--- src/rtl/acl2_spi_responder_pkg.sv ---
// Shared constants for the ADXL362-style SPI register responder: commands, register map, FSM encodings.
package acl2_spi_responder_pkg;

    localparam logic [7:0] CMD_READ       = 8'h0B;
    localparam logic [7:0] CMD_WRITE      = 8'h0A;
    localparam logic [7:0] SOFT_RESET_KEY = 8'h52;

    localparam logic [5:0] ADDR_DEVID_AD  = 6'h00;
    localparam logic [5:0] ADDR_DEVID_MST = 6'h01;
    localparam logic [5:0] ADDR_PART_ID   = 6'h02;
    localparam logic [5:0] ADDR_XDATA     = 6'h08;
    localparam logic [5:0] ADDR_YDATA     = 6'h09;
    localparam logic [5:0] ADDR_ZDATA     = 6'h0A;
    localparam logic [5:0] ADDR_XDATA_L   = 6'h0E;
    localparam logic [5:0] ADDR_XDATA_H   = 6'h0F;
    localparam logic [5:0] ADDR_YDATA_L   = 6'h10;
    localparam logic [5:0] ADDR_YDATA_H   = 6'h11;
    localparam logic [5:0] ADDR_ZDATA_L   = 6'h12;
    localparam logic [5:0] ADDR_ZDATA_H   = 6'h13;
    localparam logic [5:0] ADDR_SOFT_RST  = 6'h1F;
    localparam logic [5:0] ADDR_FILTER    = 6'h2C;
    localparam logic [5:0] ADDR_POWER     = 6'h2D;

    localparam logic [7:0] FILTER_CTL_RST = 8'h13;
    localparam logic [7:0] POWER_CTL_RST  = 8'h00;

    localparam logic [2:0] ST_IDLE   = 3'd0;
    localparam logic [2:0] ST_CMD    = 3'd1;
    localparam logic [2:0] ST_ADDR   = 3'd2;
    localparam logic [2:0] ST_RD     = 3'd3;
    localparam logic [2:0] ST_WR     = 3'd4;
    localparam logic [2:0] ST_IGNORE = 3'd5;

    // High data byte: sign-extended top nibble of a 12-bit sample.
    function automatic logic [7:0] sign_hi(input logic [11:0] v);
        return {{4{v[11]}}, v[11:8]};
    endfunction

endpackage

--- src/rtl/spi_edge_sync.sv ---
// Multi-flop synchronizer with a history flop; reports level plus one-clk rise/fall pulses.
// Latency STAGES clk to level and edge pulses; no backpressure (free-running).
module spi_edge_sync #(
    parameter int STAGES = 2
) (
    input  logic clk,
    input  logic din,
    output logic lvl,
    output logic rise,
    output logic fall
);

    logic [STAGES-1:0] chain;
    logic              prev;

    // Deliberately unreset: the history flop always tracks the level, so a reset can never fabricate an edge.
    always_ff @(posedge clk) begin
        chain <= {chain[STAGES-2:0], din};
        prev  <= chain[STAGES-1];
    end

    assign lvl  = chain[STAGES-1];
    assign rise = chain[STAGES-1] & ~prev;
    assign fall = ~chain[STAGES-1] & prev;

endmodule

--- src/rtl/acl2_spi_responder.sv ---
// SPI mode-0 slave emulating the ADXL362 register protocol over a 64-byte map with snapshotted accel data.
// Latency: wr_valid SYNC_STAGES+1 clk after the 8th data sclk rise; no backpressure (master owns the clock).
module acl2_spi_responder
    import acl2_spi_responder_pkg::*;
#(
    parameter int         SYNC_STAGES = 2,
    parameter logic [7:0] DEVID_AD    = 8'hAD,
    parameter logic [7:0] DEVID_MST   = 8'h1D,
    parameter logic [7:0] PART_ID     = 8'hF2
) (
    input  logic        clk,
    input  logic        rst,
    input  logic        spi_cs,
    input  logic        spi_sclk,
    input  logic        spi_mosi,
    output logic        spi_miso,
    input  logic [11:0] acc_x,
    input  logic [11:0] acc_y,
    input  logic [11:0] acc_z,
    output logic [7:0]  power_ctl,
    output logic [7:0]  filter_ctl,
    output logic        wr_valid,
    output logic [5:0]  wr_addr,
    output logic [7:0]  wr_data,
    output logic        busy
);

    logic cs_lvl, cs_rise, cs_fall;
    logic sclk_rise, sclk_fall, unused_sclk_lvl;
    logic mosi_lvl, unused_mosi_rise, unused_mosi_fall;

    spi_edge_sync #(.STAGES(SYNC_STAGES)) u_cs_sync (
        .clk (clk), .din (spi_cs), .lvl (cs_lvl), .rise (cs_rise), .fall (cs_fall)
    );
    spi_edge_sync #(.STAGES(SYNC_STAGES)) u_sclk_sync (
        .clk (clk), .din (spi_sclk), .lvl (unused_sclk_lvl), .rise (sclk_rise), .fall (sclk_fall)
    );
    spi_edge_sync #(.STAGES(SYNC_STAGES)) u_mosi_sync (
        .clk (clk), .din (spi_mosi), .lvl (mosi_lvl), .rise (unused_mosi_rise), .fall (unused_mosi_fall)
    );

    logic [2:0]  state;
    logic        is_rd;
    logic [2:0]  i;
    logic [6:0]  sr;
    logic [5:0]  ptr;
    logic [7:0]  tx;
    logic        load_pend;
    logic [11:0] snap_x, snap_y, snap_z;
    logic [7:0]  byte_in;
    logic [7:0]  rd_byte;
    logic        shifting;

    assign byte_in  = {sr, mosi_lvl};
    assign shifting = (state == ST_CMD) || (state == ST_ADDR) || (state == ST_RD) || (state == ST_WR);
    assign spi_miso = (state == ST_RD) ? tx[7] : 1'b0;

    always_comb begin
        rd_byte = 8'h00;
        case (ptr)
            ADDR_DEVID_AD:  rd_byte = DEVID_AD;
            ADDR_DEVID_MST: rd_byte = DEVID_MST;
            ADDR_PART_ID:   rd_byte = PART_ID;
            ADDR_XDATA:     rd_byte = snap_x[11:4];
            ADDR_YDATA:     rd_byte = snap_y[11:4];
            ADDR_ZDATA:     rd_byte = snap_z[11:4];
            ADDR_XDATA_L:   rd_byte = snap_x[7:0];
            ADDR_XDATA_H:   rd_byte = sign_hi(snap_x);
            ADDR_YDATA_L:   rd_byte = snap_y[7:0];
            ADDR_YDATA_H:   rd_byte = sign_hi(snap_y);
            ADDR_ZDATA_L:   rd_byte = snap_z[7:0];
            ADDR_ZDATA_H:   rd_byte = sign_hi(snap_z);
            ADDR_FILTER:    rd_byte = filter_ctl;
            ADDR_POWER:     rd_byte = power_ctl;
            default:        rd_byte = 8'h00;
        endcase
    end

    always_ff @(posedge clk) begin
        if (rst) begin
            state      <= ST_IDLE;
            is_rd      <= 1'b0;
            i          <= 3'd0;
            sr         <= 7'd0;
            ptr        <= 6'd0;
            tx         <= 8'd0;
            load_pend  <= 1'b0;
            snap_x     <= 12'd0;
            snap_y     <= 12'd0;
            snap_z     <= 12'd0;
            power_ctl  <= POWER_CTL_RST;
            filter_ctl <= FILTER_CTL_RST;
            wr_valid   <= 1'b0;
            wr_addr    <= 6'd0;
            wr_data    <= 8'd0;
            busy       <= 1'b0;
        end else begin
            wr_valid <= 1'b0;
            busy     <= ~cs_lvl;
            // cs rise takes priority over a coincident sclk edge, dropping any partial byte.
            if (cs_rise) begin
                state     <= ST_IDLE;
                load_pend <= 1'b0;
            end else if (cs_fall && state == ST_IDLE) begin
                snap_x    <= acc_x;
                snap_y    <= acc_y;
                snap_z    <= acc_z;
                i         <= 3'd0;
                load_pend <= 1'b0;
                state     <= ST_CMD;
            end else if (sclk_rise && shifting) begin
                sr <= byte_in[6:0];
                i  <= i + 3'd1;
                if (i == 3'd7) begin
                    case (state)
                        ST_CMD: begin
                            if (byte_in == CMD_READ) begin
                                is_rd <= 1'b1;
                                state <= ST_ADDR;
                            end else if (byte_in == CMD_WRITE) begin
                                is_rd <= 1'b0;
                                state <= ST_ADDR;
                            end else begin
                                state <= ST_IGNORE;
                            end
                        end
                        ST_ADDR: begin
                            ptr <= byte_in[5:0];
                            tx  <= 8'd0;
                            if (is_rd) begin
                                state     <= ST_RD;
                                load_pend <= 1'b1;
                            end else begin
                                state <= ST_WR;
                            end
                        end
                        ST_RD: begin
                            ptr       <= ptr + 6'd1;
                            load_pend <= 1'b1;
                        end
                        ST_WR: begin
                            wr_valid <= 1'b1;
                            wr_addr  <= ptr;
                            wr_data  <= byte_in;
                            ptr      <= ptr + 6'd1;
                            if (ptr == ADDR_FILTER) begin
                                filter_ctl <= byte_in;
                            end else if (ptr == ADDR_POWER) begin
                                power_ctl <= byte_in;
                            end else if (ptr == ADDR_SOFT_RST && byte_in == SOFT_RESET_KEY) begin
                                power_ctl  <= POWER_CTL_RST;
                                filter_ctl <= FILTER_CTL_RST;
                            end
                        end
                        default: ;
                    endcase
                end
            end else if (sclk_fall && state == ST_RD) begin
                if (load_pend) begin
                    tx        <= rd_byte;
                    load_pend <= 1'b0;
                end else begin
                    tx <= {tx[6:0], 1'b0};
                end
            end
        end
    end

endmodule

--- config.mk ---
export PLATFORM = ihp-sg13g2
export DESIGN_NAME = acl2_spi_responder
export DESIGN_NICKNAME = d
export VERILOG_FILES = /design/src/rtl/acl2_spi_responder_pkg.sv /design/src/rtl/spi_edge_sync.sv /design/src/rtl/acl2_spi_responder.sv
export SDC_FILE = /design/constraint.sdc
export NUM_CORES = 1
export LEC_CHECK = 0
export ABC_AREA = 1
export BUFFER_PORTS_ARGS = -buffer_cell sg13g2_buf_2
export CELL_PAD_IN_SITES_DETAIL_PLACEMENT = 1
export CELL_PAD_IN_SITES_GLOBAL_PLACEMENT = 2
export CORE_MARGIN = 22
export CORE_UTILIZATION = 30
export CTS_CLUSTER_DIAMETER = 30
export DETAILED_ROUTE_END_ITERATION = 12
export PLACE_DENSITY_LB_ADDON = 0.1
export SLEW_MARGIN = 15
export SYNTH_ARGS = -nofsm -noshare
export SYNTH_HDL_FRONTEND = slang
export SYNTH_SLANG_ARGS = --single-unit
--- constraint.sdc ---
create_clock -name clk -period 1.55 [get_ports clk]
set_clock_uncertainty 0.1 [all_clocks]
set_input_delay 0.2325 -clock clk [delete_from_list [all_inputs] [get_ports clk]]
set_output_delay 0.2325 -clock clk [all_outputs]
set_load 0.005 [all_outputs]
Word level (Yosys, flattened, before mapping)
Index checks and enable logic that the tools add are counted.
{"block": "word_totals", "out_inout_bits": 33, "inputBits": 41, "regBits": 105, "wordCells": 128}
{"block": "op_classes", "n_bitwise": 13, "eq_ne": 27, "mux": 30, "addsub": 2, "reduce_logical": 34}
{"op": "8-bit case mux with 14 select lines", "count": 1}
{"op": "8-bit 2-to-1 mux", "count": 10}
{"op": "6-bit by 4-bit equality test with 1-bit output, second input constant", "count": 5}
{"op": "6-bit by 5-bit equality test with 1-bit output, second input constant", "count": 5}
{"op": "8-bit by 4-bit equality test with 1-bit output, second input constant", "count": 2}
{"op": "2-bit nonzero test", "count": 8}
{"op": "3-bit 2-to-1 mux", "count": 5}
{"op": "5-bit AND reduction", "count": 3}
{"op": "7-bit AND reduction", "count": 2}
{"op": "6-bit equality test, second input constant", "count": 2}
{"op": "6-bit case mux with 2 select lines", "count": 1}
{"op": "1-bit 2-to-1 mux", "count": 11}
{"op": "1-bit inverter", "count": 9}
{"op": "3-bit AND reduction", "count": 3}
{"op": "8-bit by 7-bit equality test with 1-bit output, second input constant", "count": 1}
{"op": "6-bit by 1-bit adder with 6-bit output, second input constant", "count": 1}
{"op": "3-bit by 2-bit equality test with 1-bit output, second input constant", "count": 2}
{"op": "3-bit equality test, second input constant", "count": 2}
{"op": "6-bit by 1-bit equality test with 1-bit output, second input constant", "count": 1}
{"op": "6-bit by 2-bit equality test with 1-bit output, second input constant", "count": 1}
{"op": "6-bit zero test", "count": 1}
{"op": "3-bit != test, second input constant", "count": 2}
{"op": "3-bit case mux with 2 select lines", "count": 1}
{"op": "6-bit AND reduction", "count": 1}
{"op": "15 further kinds", "count": 26}

Logic depth before layout (Yosys ltp)
Gate-level depths: netlist of the first run.
{"block": "depth", "ltp_word": 7, "ltp_mapped": 12, "depth_no_buf": 11}

Hierarchy
Synthesis of the first run repeated with hierarchy kept, for this count alone.
{"block": "hier_totals", "hier_cells": 745, "area_unflattened_um2": 10469.0}
{"module": "acl2_spi_responder", "instances": 1, "area_each_um2": 9897.5, "cells_each": 721, "seq_area_each_um2": 4751.9}
{"module": "spi_edge_sync", "instances": 3, "area_each_um2": 190.5, "cells_each": 8, "seq_area_each_um2": 147.0}

Worst setup path after synthesis of the first run
Ideal clock, no wire load.
{"block": "synth_timing", "path_kind": "register -> register", "from": "register state[0]", "to": "register filter_ctl[4]", "stages_incl_launch_ff": 11, "arrival_ns": 1.039, "setup_slack_ns": 0.285, "required_time_ns": 1.324, "n_path_buf": 2, "synth_period_minus_slack_ns": 1.265, "setup_time_ns": 0.126, "cell_sequence": "dfrbpq_1 > nor2_2 > nor2_2 > nor2_2 > nand3_1 > nor3_2 > buf_8 > inv_16 > buf_16 > nor3_2 > o21ai_1"}
{"block": "synth_via", "elab_chain_cells": 6, "word_cells_on_any_way": 12, "classes_between": "eq/ne (4); bitwise (1); reduce/logical (7)"}
{"item": "from (decl)", "line": "acl2_spi_responder.sv:42", "rtl": "logic [2:0] state;"}
{"item": "from (signal assigned)", "line": "acl2_spi_responder.sv:81", "rtl": "state <= ST_IDLE;"}
{"item": "from (signal assigned)", "line": "acl2_spi_responder.sv:102", "rtl": "state <= ST_IDLE;"}
{"item": "from (signal assigned)", "line": "acl2_spi_responder.sv:110", "rtl": "state <= ST_CMD;"}
{"item": "3-bit by 1-bit equality test with 1-bit output or 3-bit by 2-bit equality test with 1-bit output (tied branches)", "line": "acl2_spi_responder.sv:55", "rtl": "assign shifting = (state == ST_CMD) || (state == ST_ADDR) || (state == ST_RD) || (state == ST_WR);"}
{"item": "1-bit logical OR (3 in series)", "line": "acl2_spi_responder.sv:55"}
{"item": "1-bit logical AND", "line": "acl2_spi_responder.sv:111", "rtl": "end else if (sclk_rise && shifting) begin"}
{"item": "7-bit AND reduction (no source line) *"}
{"item": "to (signal assigned)", "line": "acl2_spi_responder.sv:147", "rtl": "filter_ctl <= byte_in;"}
{"item": "to (decl)", "line": "acl2_spi_responder.sv:21", "rtl": "output logic [7:0] filter_ctl,"}
Every way passes the cells marked *; elsewhere a longest branch is shown, timed or not.
A chain may end at the register's enable or synchronous reset.

Final worst setup path of the first run
{"block": "layout_timing", "from": "register state[0]", "to": "register tx[1]"}
{"block": "layout_via", "elab_chain_cells": 7, "word_cells_on_any_way": 17, "classes_between": "eq/ne (6); mux (1); bitwise (1); reduce/logical (9)"}
{"item": "3-bit by 1-bit equality test with 1-bit output or 3-bit by 2-bit equality test with 1-bit output (tied branches)", "line": "acl2_spi_responder.sv:55, acl2_spi_responder.sv:115"}
{"item": "1-bit logical OR (3 in series)", "line": "acl2_spi_responder.sv:55"}
{"item": "1-bit logical AND", "line": "acl2_spi_responder.sv:111"}
{"item": "2-bit by 1-bit != test with 1-bit output (no source line), or another cell as far along"}
{"item": "5-bit AND reduction (no source line)"}
{"item": "to (signal assigned)", "line": "acl2_spi_responder.sv:160", "rtl": "tx <= rd_byte;"}
{"item": "to (signal assigned)", "line": "acl2_spi_responder.sv:163", "rtl": "tx <= {tx[6:0], 1'b0};"}
{"item": "to (decl)", "line": "acl2_spi_responder.sv:47", "rtl": "logic [7:0] tx;"}
Several ways; a longest one is shown, not always the timed one.

==> qor.csv, run 1 <==
stage,metric,value,unit
layout,Area Growth Syn to Fin,27.4,%
power,Seq pwr share,58.8,%
floorplanning,die area,52700,um2
run,MaxCap Viol Count,0,
power,power share of the clock group,37.3,%
detailed_routing,antenna violation net count after detailed routing,0,
logic_synthesis,Synth top area share,49.8,%
power,Comb pwr share,3.9,%
layout,Antenna Cells,0,
run_status,status,"complete, but fails checks",
timing,final period utilization,93.2,%
timing,fmax,692,MHz
layout,utilization after layout,39.2,%
run_status,violated checks,fanout limit,
power,P per Cell Area,489,nW/um2
detailed_routing,Vias,5356,
logic_synthesis,Mapped Area,10300,um2
timing,final hold violation count,0,
timing,max-fanout violation count,1,
setup_path,critical path data arrival time,1.51,ns
detailed_routing,DRT iter0 DRCs,197,
hold_path,Worst Hold Class,input port to flop,
detailed_routing,drt wl/cell,27.3,um
power,Pleak,1240,nW
logic_synthesis,Avg Synthesized Cell Area,14.3,um2
global_route,GR Util All Layers,7.11,%
logic_synthesis,largest cells by area after synthesis,"dfrbpq_1, a21oi_1, nand2_1, nor2_1, o21ai_1",
layout,Final nets,1031,
setup_path,Critical Path Start Type,flop,
logic_synthesis,Cells after Synth,720,
global_route,first-pass GRT wire length,41600,um
clocking,Skew-Pair Late Insertion Delay,0.30,ns
clocking,TritonCTS buffer count,17,
timing,Tmin final,1.44,ns
placed_design,I/O Buffers,73,
timing,final setup fails,0,
clocking,TritonCTS clock tree,built,
floorplanning,CORE AREA,33600,um2
power,P_int,5.40,mW
clocking,number of H-tree levels,4,
floorplanning,die height,230,um
power,Switching Fraction,16.0,%
layout,register area,5150,um2
floorplanning,num rows,48,
clocking,Clk Tree Root Cell,buf_8,
clocking,"Clk pin slew, worst setup/hold paths",0.03,ns
layout,multi-input logic area,4300,um2
floorplanning,I/O pins,74,
layout,share of cells above drive strength 1,15.0,%
floorplanning,chip width,230,um
global_route,number of global-route vias before repair,5871,
setup_path,endpoint class of the critical path,flop,
power,Peak VDD IR,45800,uV
global_route,pin count of the biggest net entering global routing,17,
logic_synthesis,Yosys reg bits,105,
logic_synthesis,Synth cell types,29,
layout,fillers,2481,
setup_path,WS Path Type,flop to flop,
clocking,Longest Clk Path Bufs,2,
global_route,initial antenna violation count,0,
timing,max-slew violation count,0,
floorplanning,n_taps,0,
detailed_routing,DRC viols,0,
timing,Slew headroom,90.1,%
timing,worst slew pin tran,0.249,ns
power,total power,6.43,mW
detailed_routing,final wirelength,27200,um
logic_synthesis,"area leader, netlist",dfrbpq_1,
placed_design,DP Wirelength,22600,um
detailed_routing,DR vias/cell,5.38,
detailed_routing,Pre-Repair DR Iteration Count,4,
clocking,clk sink count,105,
power,sw power,1.03,mW
logic_synthesis,register area share after synthesis,49.8,%
setup_path,Worst Path Max Fanout,8,
placed_design,GPL Wtd Cong,0.503,
setup_path,worst path required time,1.62,ns
global_route,Overflow after GRT,0,
floorplanning,Starting Density,30.7,%
logic_synthesis,yosys warns,1,
cell families (layout without fill, tap and decap cells):
logic type	count (synthesis)	count (layout)	synth area share [%]
compound gates	166	166	14.9
buf+inv	113	284	8.78
flops	105	105	49.8
other cells	1	105	0.0703
simple gates	335	335	26.5
synthesized netlist by cell type:
master      n
a21oi_1    97
o21ai_1    62
buf_2       7
nor2b_1    18
buf_16      2
nor2_2     14
nand3_1    48
nand2b_1    5
inv_2       3
a221oi_1    1
nor3_1     20
nor2_1     97
a21o_1      1
and3_1      1
buf_1      19
nand2_1   113
nor3_2      3
inv_1      72
a22oi_1     2
buf_4       5
dfrbpq_1  105
nand2_2    11
nand3b_1    1
tiehi       1
and2_1      2
a21oi_2     3
inv_16      1
nand4_1     2
buf_8       4
worst paths after layout:
| check | start | to | slack [ns] | cells past startpoint |
|---|---|---|---|---|
| setup / recovery | state[0] | tx[1] | 0.11 | 12 |
| hold / removal | acc_x[3] | snap_x[3] | 0.03 | 3 |
| setup reg to reg | state[0] | tx[1] | 0.11 | 12 |
| hold reg to reg | u_sclk_sync.chain[0] | u_sclk_sync.chain[1] | 0.10 | 0 |
power by group through the flow:
stage | registers [mW] | clock network, mW | logic (mW)
5_1_grt | 3.79 | 2.56 | 0.288
6_report | 3.78 | 2.40 | 0.251
3_5_place_dp | 3.82 | 0 | 0.221
4_1_cts | 3.78 | 2.46 | 0.248
2_1_floorplan | 3.79 | 0 | 0.126
3_3_place_gp | 3.82 | 0 | 0.212
area by class of cell:
| type | instances | share of cell area (%) |
|---|---|---|
| inverter | 76 | 3.41 |
| timing repair buffer | 184 | 13.1 |
| sequential | 105 | 39.1 |
| clock inverter | 7 | 0.289 |
| tie | 105 | 5.79 |
| multi-input combinational | 501 | 32.7 |
| clock buffer | 17 | 5.69 |
layout by cell type (no fill, tap or decap):
cell type,synthesis,routed
buf_1,19,78
nor2_2,14,20
a221oi_1,1,1
and3_1,1,1
nand2b_1,5,5
a22oi_1,2,2
nor2_1,97,91
nand4_1,2,2
dfrbpq_1,105,104
a21oi_1,97,96
nor3_1,20,20
nand3_1,48,48
buf_2,7,83
dlygate4sd3_1,0,17
nor3_2,3,3
dfrbpq_2,0,1
a21o_1,1,1
inv_2,3,3
and2_1,2,2
nand2_1,113,113
buf_4,5,2
tiehi,1,105
a21oi_2,3,4
buf_16,2,16
inv_16,1,1
inv_1,72,79
buf_8,4,5
nand2_2,11,11
o21ai_1,62,62
nand3b_1,1,1
nor2b_1,18,18
state kept, by name, indices dropped and copies added, names as in the netlist, 2 cells and up:
name / cells
ptr: 6
state: 3
filter_ctl: 8
wr_addr: 6
u_cs_sync.chain: 2
i: 3
wr_data: 8
tx: 8
u_mosi_sync.chain: 2
snap_x: 12
sr: 7
snap_z: 12
power_ctl: 8
snap_y: 12
u_sclk_sync.chain: 2
stage by stage:
stage          hold slack (ns)  area [um2]  worst slack (ns)  TNS, ns  std cells
2_1_floorplan           0.0836       11100             0.285        0        824
3_3_place_gp            0.0863       12000           -0.0968  -0.0968        945
3_5_place_dp            0.0861       12000           -0.0252  -0.0252        946
4_1_cts                0.00565       13100          0.000140        0        989
5_1_grt                 0.0226       13200           -0.0108  -0.0232        995
6_report                0.0314       13200             0.106        0        995
per-layer routing:
layer	part of all wire (%)	vias to the layer above	GRT usage, %	wire length, um
Metal5	0	-	0	0
Metal4	1.6	0	0.0761	428
Metal3	43	59	11.1	11600
Metal2	56	2426	18.1	15100
Metal1	-	2871	-	-
critical path, cell delays in order, from the launching register on:
cell,delay [ns]
dfrbpq_2,0.19
nor2_2,0.09
nor2_2,0.06
nor2_2,0.07
nand3_1,0.12
buf_1,0.10
buf_1,0.07
nand2_2,0.04
nand3_1,0.07
buf_1,0.16
nor2_1,0.09
nand2_1,0.07
a21oi_1,0.08
timing repair:
| item | CTS | global route |
|---|---|---|
| endpoints found under the setup margin | 1 | 36 |
| setup buffers | 2 | 7 |
| hold buffers | 17 | 0 |
| hold endpoints to repair | 17 | 0 |
| cloned | 0 | 0 |
| gates resized for setup | 0 | 14 |
| pin swaps | 1 | 4 |
(Power assumes the default switching activity.)
==> run 2, diff against run 1 <==
CTS_CLUSTER_SIZE = 5   (was unset)
HOLD_SLACK_MARGIN = 0.05   (was unset)
==> qor.csv, run 2 (synthesized netlist as in run 1, its figures left out) <==
stage,metric,value,unit,change
timing,hold_ws,0.0576,ns,+0.0262 ns
layout,fin area,13500,um2,+2.4%
power,total power,6.46,mW,+0.42%
setup_path,worst path required time,1.63,ns,about the same
layout,"commonest cells after routing, fill and taps aside","nand2_1, tiehi, dfrbpq_1",,
detailed_routing,wire length on Metal2,15100,um,about the same
floorplanning,CORE AREA,33600,um2,unchanged
setup_path,CP startpoint,state[0],,
detailed_routing,Metal3 routed WL,11700,um,+0.40%
setup_path,Reg2Reg Setup Slack,0.10,ns,about the same
floorplanning,num rows,48,,unchanged
setup_path,endpoint class of the critical path,flop,,
layout,Largest regs,"snap_x x12, snap_y x12, snap_z x12",,
power,Peak VDD IR,45700,uV,-0.31%
detailed_routing,final wirelength,27300,um,+0.61%
floorplanning,die height,230,um,unchanged
power,P per Cell Area,479,nW/um2,-1.9%
detailed_routing,Pre-Repair DR Iteration Count,4,,unchanged
timing,fmax,690,MHz,-0.32%
timing,TNS Setup,0,ns,unchanged
floorplanning,chip width,230,um,unchanged
clocking,TritonCTS clock tree,built,,
setup_path,CP Cell Sequence,"nor2_2, nor2_2, nor2_2, nand3_1, buf_1, buf_2, nor3_2, buf_2, o21ai_1, nand2_1, a21oi_1",,
timing,final hold violation count,0,,unchanged
floorplanning,I/O pins,74,,unchanged
setup_path,Critical Path Start Type,flop,,
timing,Tmin final,1.45,ns,+0.00468 ns
global_route,GR Util All Layers,7.16,%,+0.048 points
timing,max-slew violation count,0,,unchanged
run,MaxCap Viol Count,0,,unchanged
detailed_routing,DRC viols,0,,unchanged
clocking,Longest Clk Path Bufs,2,,unchanged
layout,"commonest non-fill, non-tap cell in the layout",nand2_1,,
layout,Antenna Cells,0,,unchanged
floorplanning,Starting Density,30.7,%,unchanged
detailed_routing,DR vias/cell,5.35,,-0.65%
setup_path,slowest cell on the critical path,dfrbpq_2,,
setup_path,RR Endpoint,ptr[4],,
setup_path,most frequent CP cell,nor2_2,,
setup_path,Critical Path Sink,ptr[4],,
layout,Final nets,1050,,+1.8%
timing,Slew headroom,89.6,%,-0.52 points
run_status,status,"complete, but fails checks",,
clocking,Skew-Pair Late Insertion Delay,0.30,ns,about the same
global_route,Overflow after GRT,0,,unchanged
timing,final setup fails,0,,unchanged
clocking,number of H-tree levels,4,,unchanged
detailed_routing,DRT iter0 DRCs,196,,-0.51%
hold_path,Worst Hold Class,input port to flop,,
detailed_routing,DR WL Metal4,561,um,+31%
layout,share of cells above drive strength 1,14.7,%,-0.28 points
setup_path,Critical R2R Launch,state[0],,
setup_path,critical path buffer and inverter count,3,,unchanged
placed_design,GPL Wtd Cong,0.503,,unchanged
global_route,first-pass GRT wire length,42000,um,+0.92%
clocking,TritonCTS buffer count,17,,unchanged
clocking,"Clk pin slew, worst setup/hold paths",0.03,ns,about the same
placed_design,DP Wirelength,22600,um,unchanged
timing,worst slew pin tran,0.262,ns,+0.0131 ns
run_status,violated checks,fanout limit,,
setup_path,Worst Path Max Fanout,6,,-2
floorplanning,n_taps,0,,unchanged
setup_path,critical path data arrival time,1.52,ns,about the same
detailed_routing,Vias,5423,,+1.3%
hold_path,Hold Path Depth,3,,unchanged
timing,final period utilization,93.5,%,+0.30 points
setup_path,WS Path Type,flop to flop,,
timing,max-fanout violation count,1,,unchanged
detailed_routing,antenna violation net count after detailed routing,0,,unchanged
hold_path,hold path startpoint,acc_z[11],,
floorplanning,die area,52700,um2,unchanged
setup_path,Crit. path cell count,11,,-1
layout,Area Growth Syn to Fin,30.4,%,
setup_path,CP max stage delay,0.19,ns,about the same
placed_design,I/O Buffers,73,,unchanged
global_route,initial antenna violation count,0,,unchanged
clocking,Clk Tree Root Cell,buf_8,,
detailed_routing,drt wl/cell,27.0,um,-1.3%
global_route,number of global-route vias before repair,5942,,+1.2%
global_route,pin count of the biggest net entering global routing,17,,unchanged
power,Pleak,1230,nW,-1.2%
placed_design,Post-Place Cell Area,12000,um2,unchanged
setup_path,R2R depth,11,,-1
clocking,clk sink count,105,,unchanged
setup_path,family with the most delay on the worst path,simple AND/OR/NAND/NOR gates,,
run 2: area by class of cell:
type                    instances  area, um2
repair buffers                203       2030
tie cells                     105        762
multi-input cells             501       4300
clock inverters                 7       38.1
inverters                      76        448
flip-flops and latches        105       5150
clock buffers                  17        749
fillers                      2470      20100
run 2: what timing repair did:
| action | in CTS | in global routing |
|---|---|---|
| setup buffers | 2 | 7 |
| hold buffers | 36 | 0 |
| gates cloned | 0 | 0 |
| endpoints found under the setup margin | 1 | 36 |
| pin swaps | 1 | 4 |
| endpoints found under the hold margin | 36 | 0 |
| gates resized for setup | 0 | 14 |
run 2: power by group:
group | total (mW) | switching, mW | internal (mW)
clock network | 2.40 | 0.838 | 1.56
logic | 0.281 | 0.157 | 0.123
registers | 3.78 | 0.0371 | 3.74
run 2: worst min path at each step:
| stage | slack (ns) | end |
|---|---|---|
| after floorplan | 0.08 | u_cs_sync.chain[1] |
| after global placement | 0.09 | u_sclk_sync.chain[1] |
| after detailed placement | 0.09 | u_sclk_sync.chain[1] |
| after CTS | 0.05 | snap_z[11] |
| after global routing | 0.06 | snap_z[11] |
| final | 0.06 | snap_z[11] |
run 2: tightest hold or removal path: stages:
cell     delay (ns)
buf_2          0.05
o21ai_1        0.07
a21oi_1        0.04
run 2: metal layers:
metal | vias to the layer above | global-route usage (%) | share of wire, %
Metal1 | 2909 | - | -
Metal2 | 2464 | 18.2 | 55
Metal3 | 50 | 11.1 | 43
Metal4 | 0 | 0.0761 | 2.1
Metal5 | - | 0 | 0
run 2: stage by stage:
step	setup slack, ns	util (%)	instances
2_1_floorplan	0.285	-	824
3_3_place_gp	-0.0968	35.6	945
3_5_place_dp	-0.0252	35.7	946
5_1_grt	-0.0108	40.1	1014
4_1_cts	0.000140	39.8	1008
6_report	0.101	40.1	1014
==> run 3, diff against run 2 <==
CORE_UTILIZATION = 29   (was 30)
SETUP_SLACK_MARGIN = 0.5   (was unset)
==> qor.csv, run 3 (synthesized netlist as in run 1, its figures left out) <==
stage,metric,value,unit,change
setup_path,Worst Path Max Fanout,6,,unchanged
detailed_routing,DRC viols,0,,unchanged
setup_path,RR Endpoint,filter_ctl[7],,
layout,share of cells above drive strength 1,32.7,%,+18 points
hold_path,hold path startpoint,u_mosi_sync.chain[0],,
floorplanning,CORE AREA,34900,um2,+3.9%
hold_path,WHS Endpoint,u_mosi_sync.chain[1],,
clocking,"Clk pin slew, worst setup/hold paths",0.03,ns,about the same
power,Pleak,1230,nW,-0.34%
global_route,pin count of the biggest net entering global routing,17,,unchanged
timing,final setup fails,0,,unchanged
floorplanning,Starting Density,29.6,%,-1.2 points
run_status,violated checks,fanout limit,,
setup_path,Critical R2R Launch,state[1],,
timing,max-fanout violation count,1,,unchanged
detailed_routing,Vias,5658,,+4.3%
detailed_routing,drt wl/cell,26.2,um,-2.8%
detailed_routing,final wirelength,28500,um,+4.0%
timing,max-slew violation count,0,,unchanged
setup_path,R2R depth,11,,unchanged
detailed_routing,antenna violation net count after detailed routing,0,,unchanged
timing,final hold violation count,0,,unchanged
timing,TNS Setup,0,ns,unchanged
setup_path,critical path data arrival time,1.46,ns,-0.06 ns
global_route,GRT Metal4 Usage,0.0728,%,-0.0033 points
layout,"commonest cells after routing, fill and taps aside","buf_2, tiehi, dfrbpq_1",,
hold_path,Hold Path Depth,0,,-3
timing,Tmin final,1.38,ns,-0.0679 ns
setup_path,family with the most delay on the worst path,simple AND/OR/NAND/NOR gates,,
layout,register area,5160,um2,+0.32%
setup_path,Critical Path Start Type,flop,,
setup_path,worst path required time,1.63,ns,about the same
clocking,Clk Tree Root Cell,buf_8,,
placed_design,post-place setup slack,0.0203,ns,+0.0456 ns
clocking,clk sink count,105,,unchanged
run,MaxCap Viol Count,0,,unchanged
setup_path,most frequent CP cell,nor2_2,,
setup_path,slowest cell on the critical path,dfrbpq_2,,
detailed_routing,DR vias/cell,5.21,,-2.5%
layout,Final nets,1121,,+6.8%
layout,Area Growth Syn to Fin,50.1,%,
setup_path,WS Path Type,flop to flop,,
timing,worst slew pin tran,0.255,ns,-0.00664 ns
clocking,TritonCTS buffer count,17,,unchanged
timing,RSZ-0062 raised after global routing,true,,
timing,fmax,724,MHz,+4.9%
global_route,first-pass GRT wire length,43500,um,+3.6%
clocking,TritonCTS clock tree,built,,
floorplanning,n_taps,0,,unchanged
global_route,GR Util All Layers,7.08,%,-0.075 points
setup_path,CP Cell Sequence,"nor2_2, nor2_2, nor2_2, nand3_1, buf_2, nor3_2, buf_8, buf_8, nand2_2, nand2_2, a21oi_2",,
global_route,GR Util Metal3,10.8,%,-0.31 points
floorplanning,chip width,233,um,+1.4%
setup_path,endpoint class of the critical path,flop,,
global_route,number of global-route vias before repair,6236,,+4.9%
detailed_routing,Pre-Repair DR Iteration Count,4,,unchanged
floorplanning,I/O pins,74,,unchanged
global_route,GR Util Metal2,18.3,%,+0.051 points
global_route,Overflow after GRT,0,,unchanged
run_status,status,"complete, but fails checks",,
layout,Antenna Cells,0,,unchanged
timing,final period utilization,89.1,%,-4.4 points
detailed_routing,DRT iter0 DRCs,271,,+38%
hold_path,Worst Hold Class,flop to flop,,
global_route,GRT busiest layer,Metal2,,
global_route,initial antenna violation count,0,,unchanged
setup_path,critical path buffer and inverter count,3,,unchanged
floorplanning,die height,233,um,+1.4%
placed_design,GPL Wtd Cong,0.497,,-1.1%
floorplanning,die area,54200,um2,+2.8%
placed_design,I/O Buffers,73,,unchanged
setup_path,Reg2Reg Setup Slack,0.17,ns,+0.07 ns
layout,utilization after layout,44.4,%,+4.3 points
power,P per Cell Area,422,nW/um2,-12%
clocking,Longest Clk Path Bufs,2,,unchanged
floorplanning,num rows,49,,+2.1%
setup_path,CP startpoint,state[1],,
clocking,Skew-Pair Late Insertion Delay,0.30,ns,about the same
layout,Largest regs,"snap_x x12, snap_y x12, snap_z x12",,
placed_design,DP Wirelength,21600,um,-4.4%
timing,post-route setup slack,0.169,ns,+0.0679 ns
layout,multi-input logic area,4790,um2,+12%
layout,fillers,2465,,-0.20%
clocking,number of H-tree levels,4,,unchanged
power,Peak VDD IR,27600,uV,-40%
setup_path,CP max stage delay,0.19,ns,about the same
timing,Slew headroom,89.8,%,+0.26 points
layout,"commonest non-fill, non-tap cell in the layout",buf_2,,
==> run 3: stage by stage <==
step	total power [mW]	instance area (um2)	hold slack (ns)	std cells
global route	6.75	15500	0.0985	1085
floorplan	3.92	11200	0.0836	824
CTS	6.60	15100	0.0937	1067
finish	6.54	15500	0.0943	1085
global placement	4.03	12000	0.0862	939
detailed placement	4.03	12000	0.0853	940
==> run 3: what timing repair did <==
action | 4_1_cts | 5_1_grt
endpoints found under the hold margin | 39 | 0
gates resized for setup | 161 | 74
hold buffers | 39 | 0
pin swaps | 43 | 40
endpoints found under the setup margin | 97 | 97
setup buffers | 64 | 18
==> run 3: per-layer routing <==
metal / wire length (um) / vias to the layer above
Metal5: 0 / -
Metal2: 16400 / 2547
Metal1: - / 3046
Metal3: 11700 / 65
Metal4: 377 / 0
==> run 3: cell type report <==
type	count	share of cell area (%)
sequential	105	33.3
timing repair buffer	274	22.6
tie	105	4.92
clock inverter	7	0.246
multi-input combinational	501	30.9
inverter	76	3.14
clock buffer	17	4.83
==> run 3: how the worst max path moves through the flow <==
stage	endpoint	depth (start not counted)	slack, ns
global route	power_ctl[1]	12	0.05
floorplan	filter_ctl[4]	10	0.30
CTS	wr_addr[0]	10	0.16
global placement	tx[7]	12	0.09
detailed placement	tx[2]	10	0.02
finish	filter_ctl[7]	11	0.17
==> run 3: where the power goes <==
group          internal [mW]  total (mW)  switching (mW)
Combinational          0.201       0.379           0.178
Sequential              3.74        3.78          0.0361
Clock                   1.56        2.38           0.819
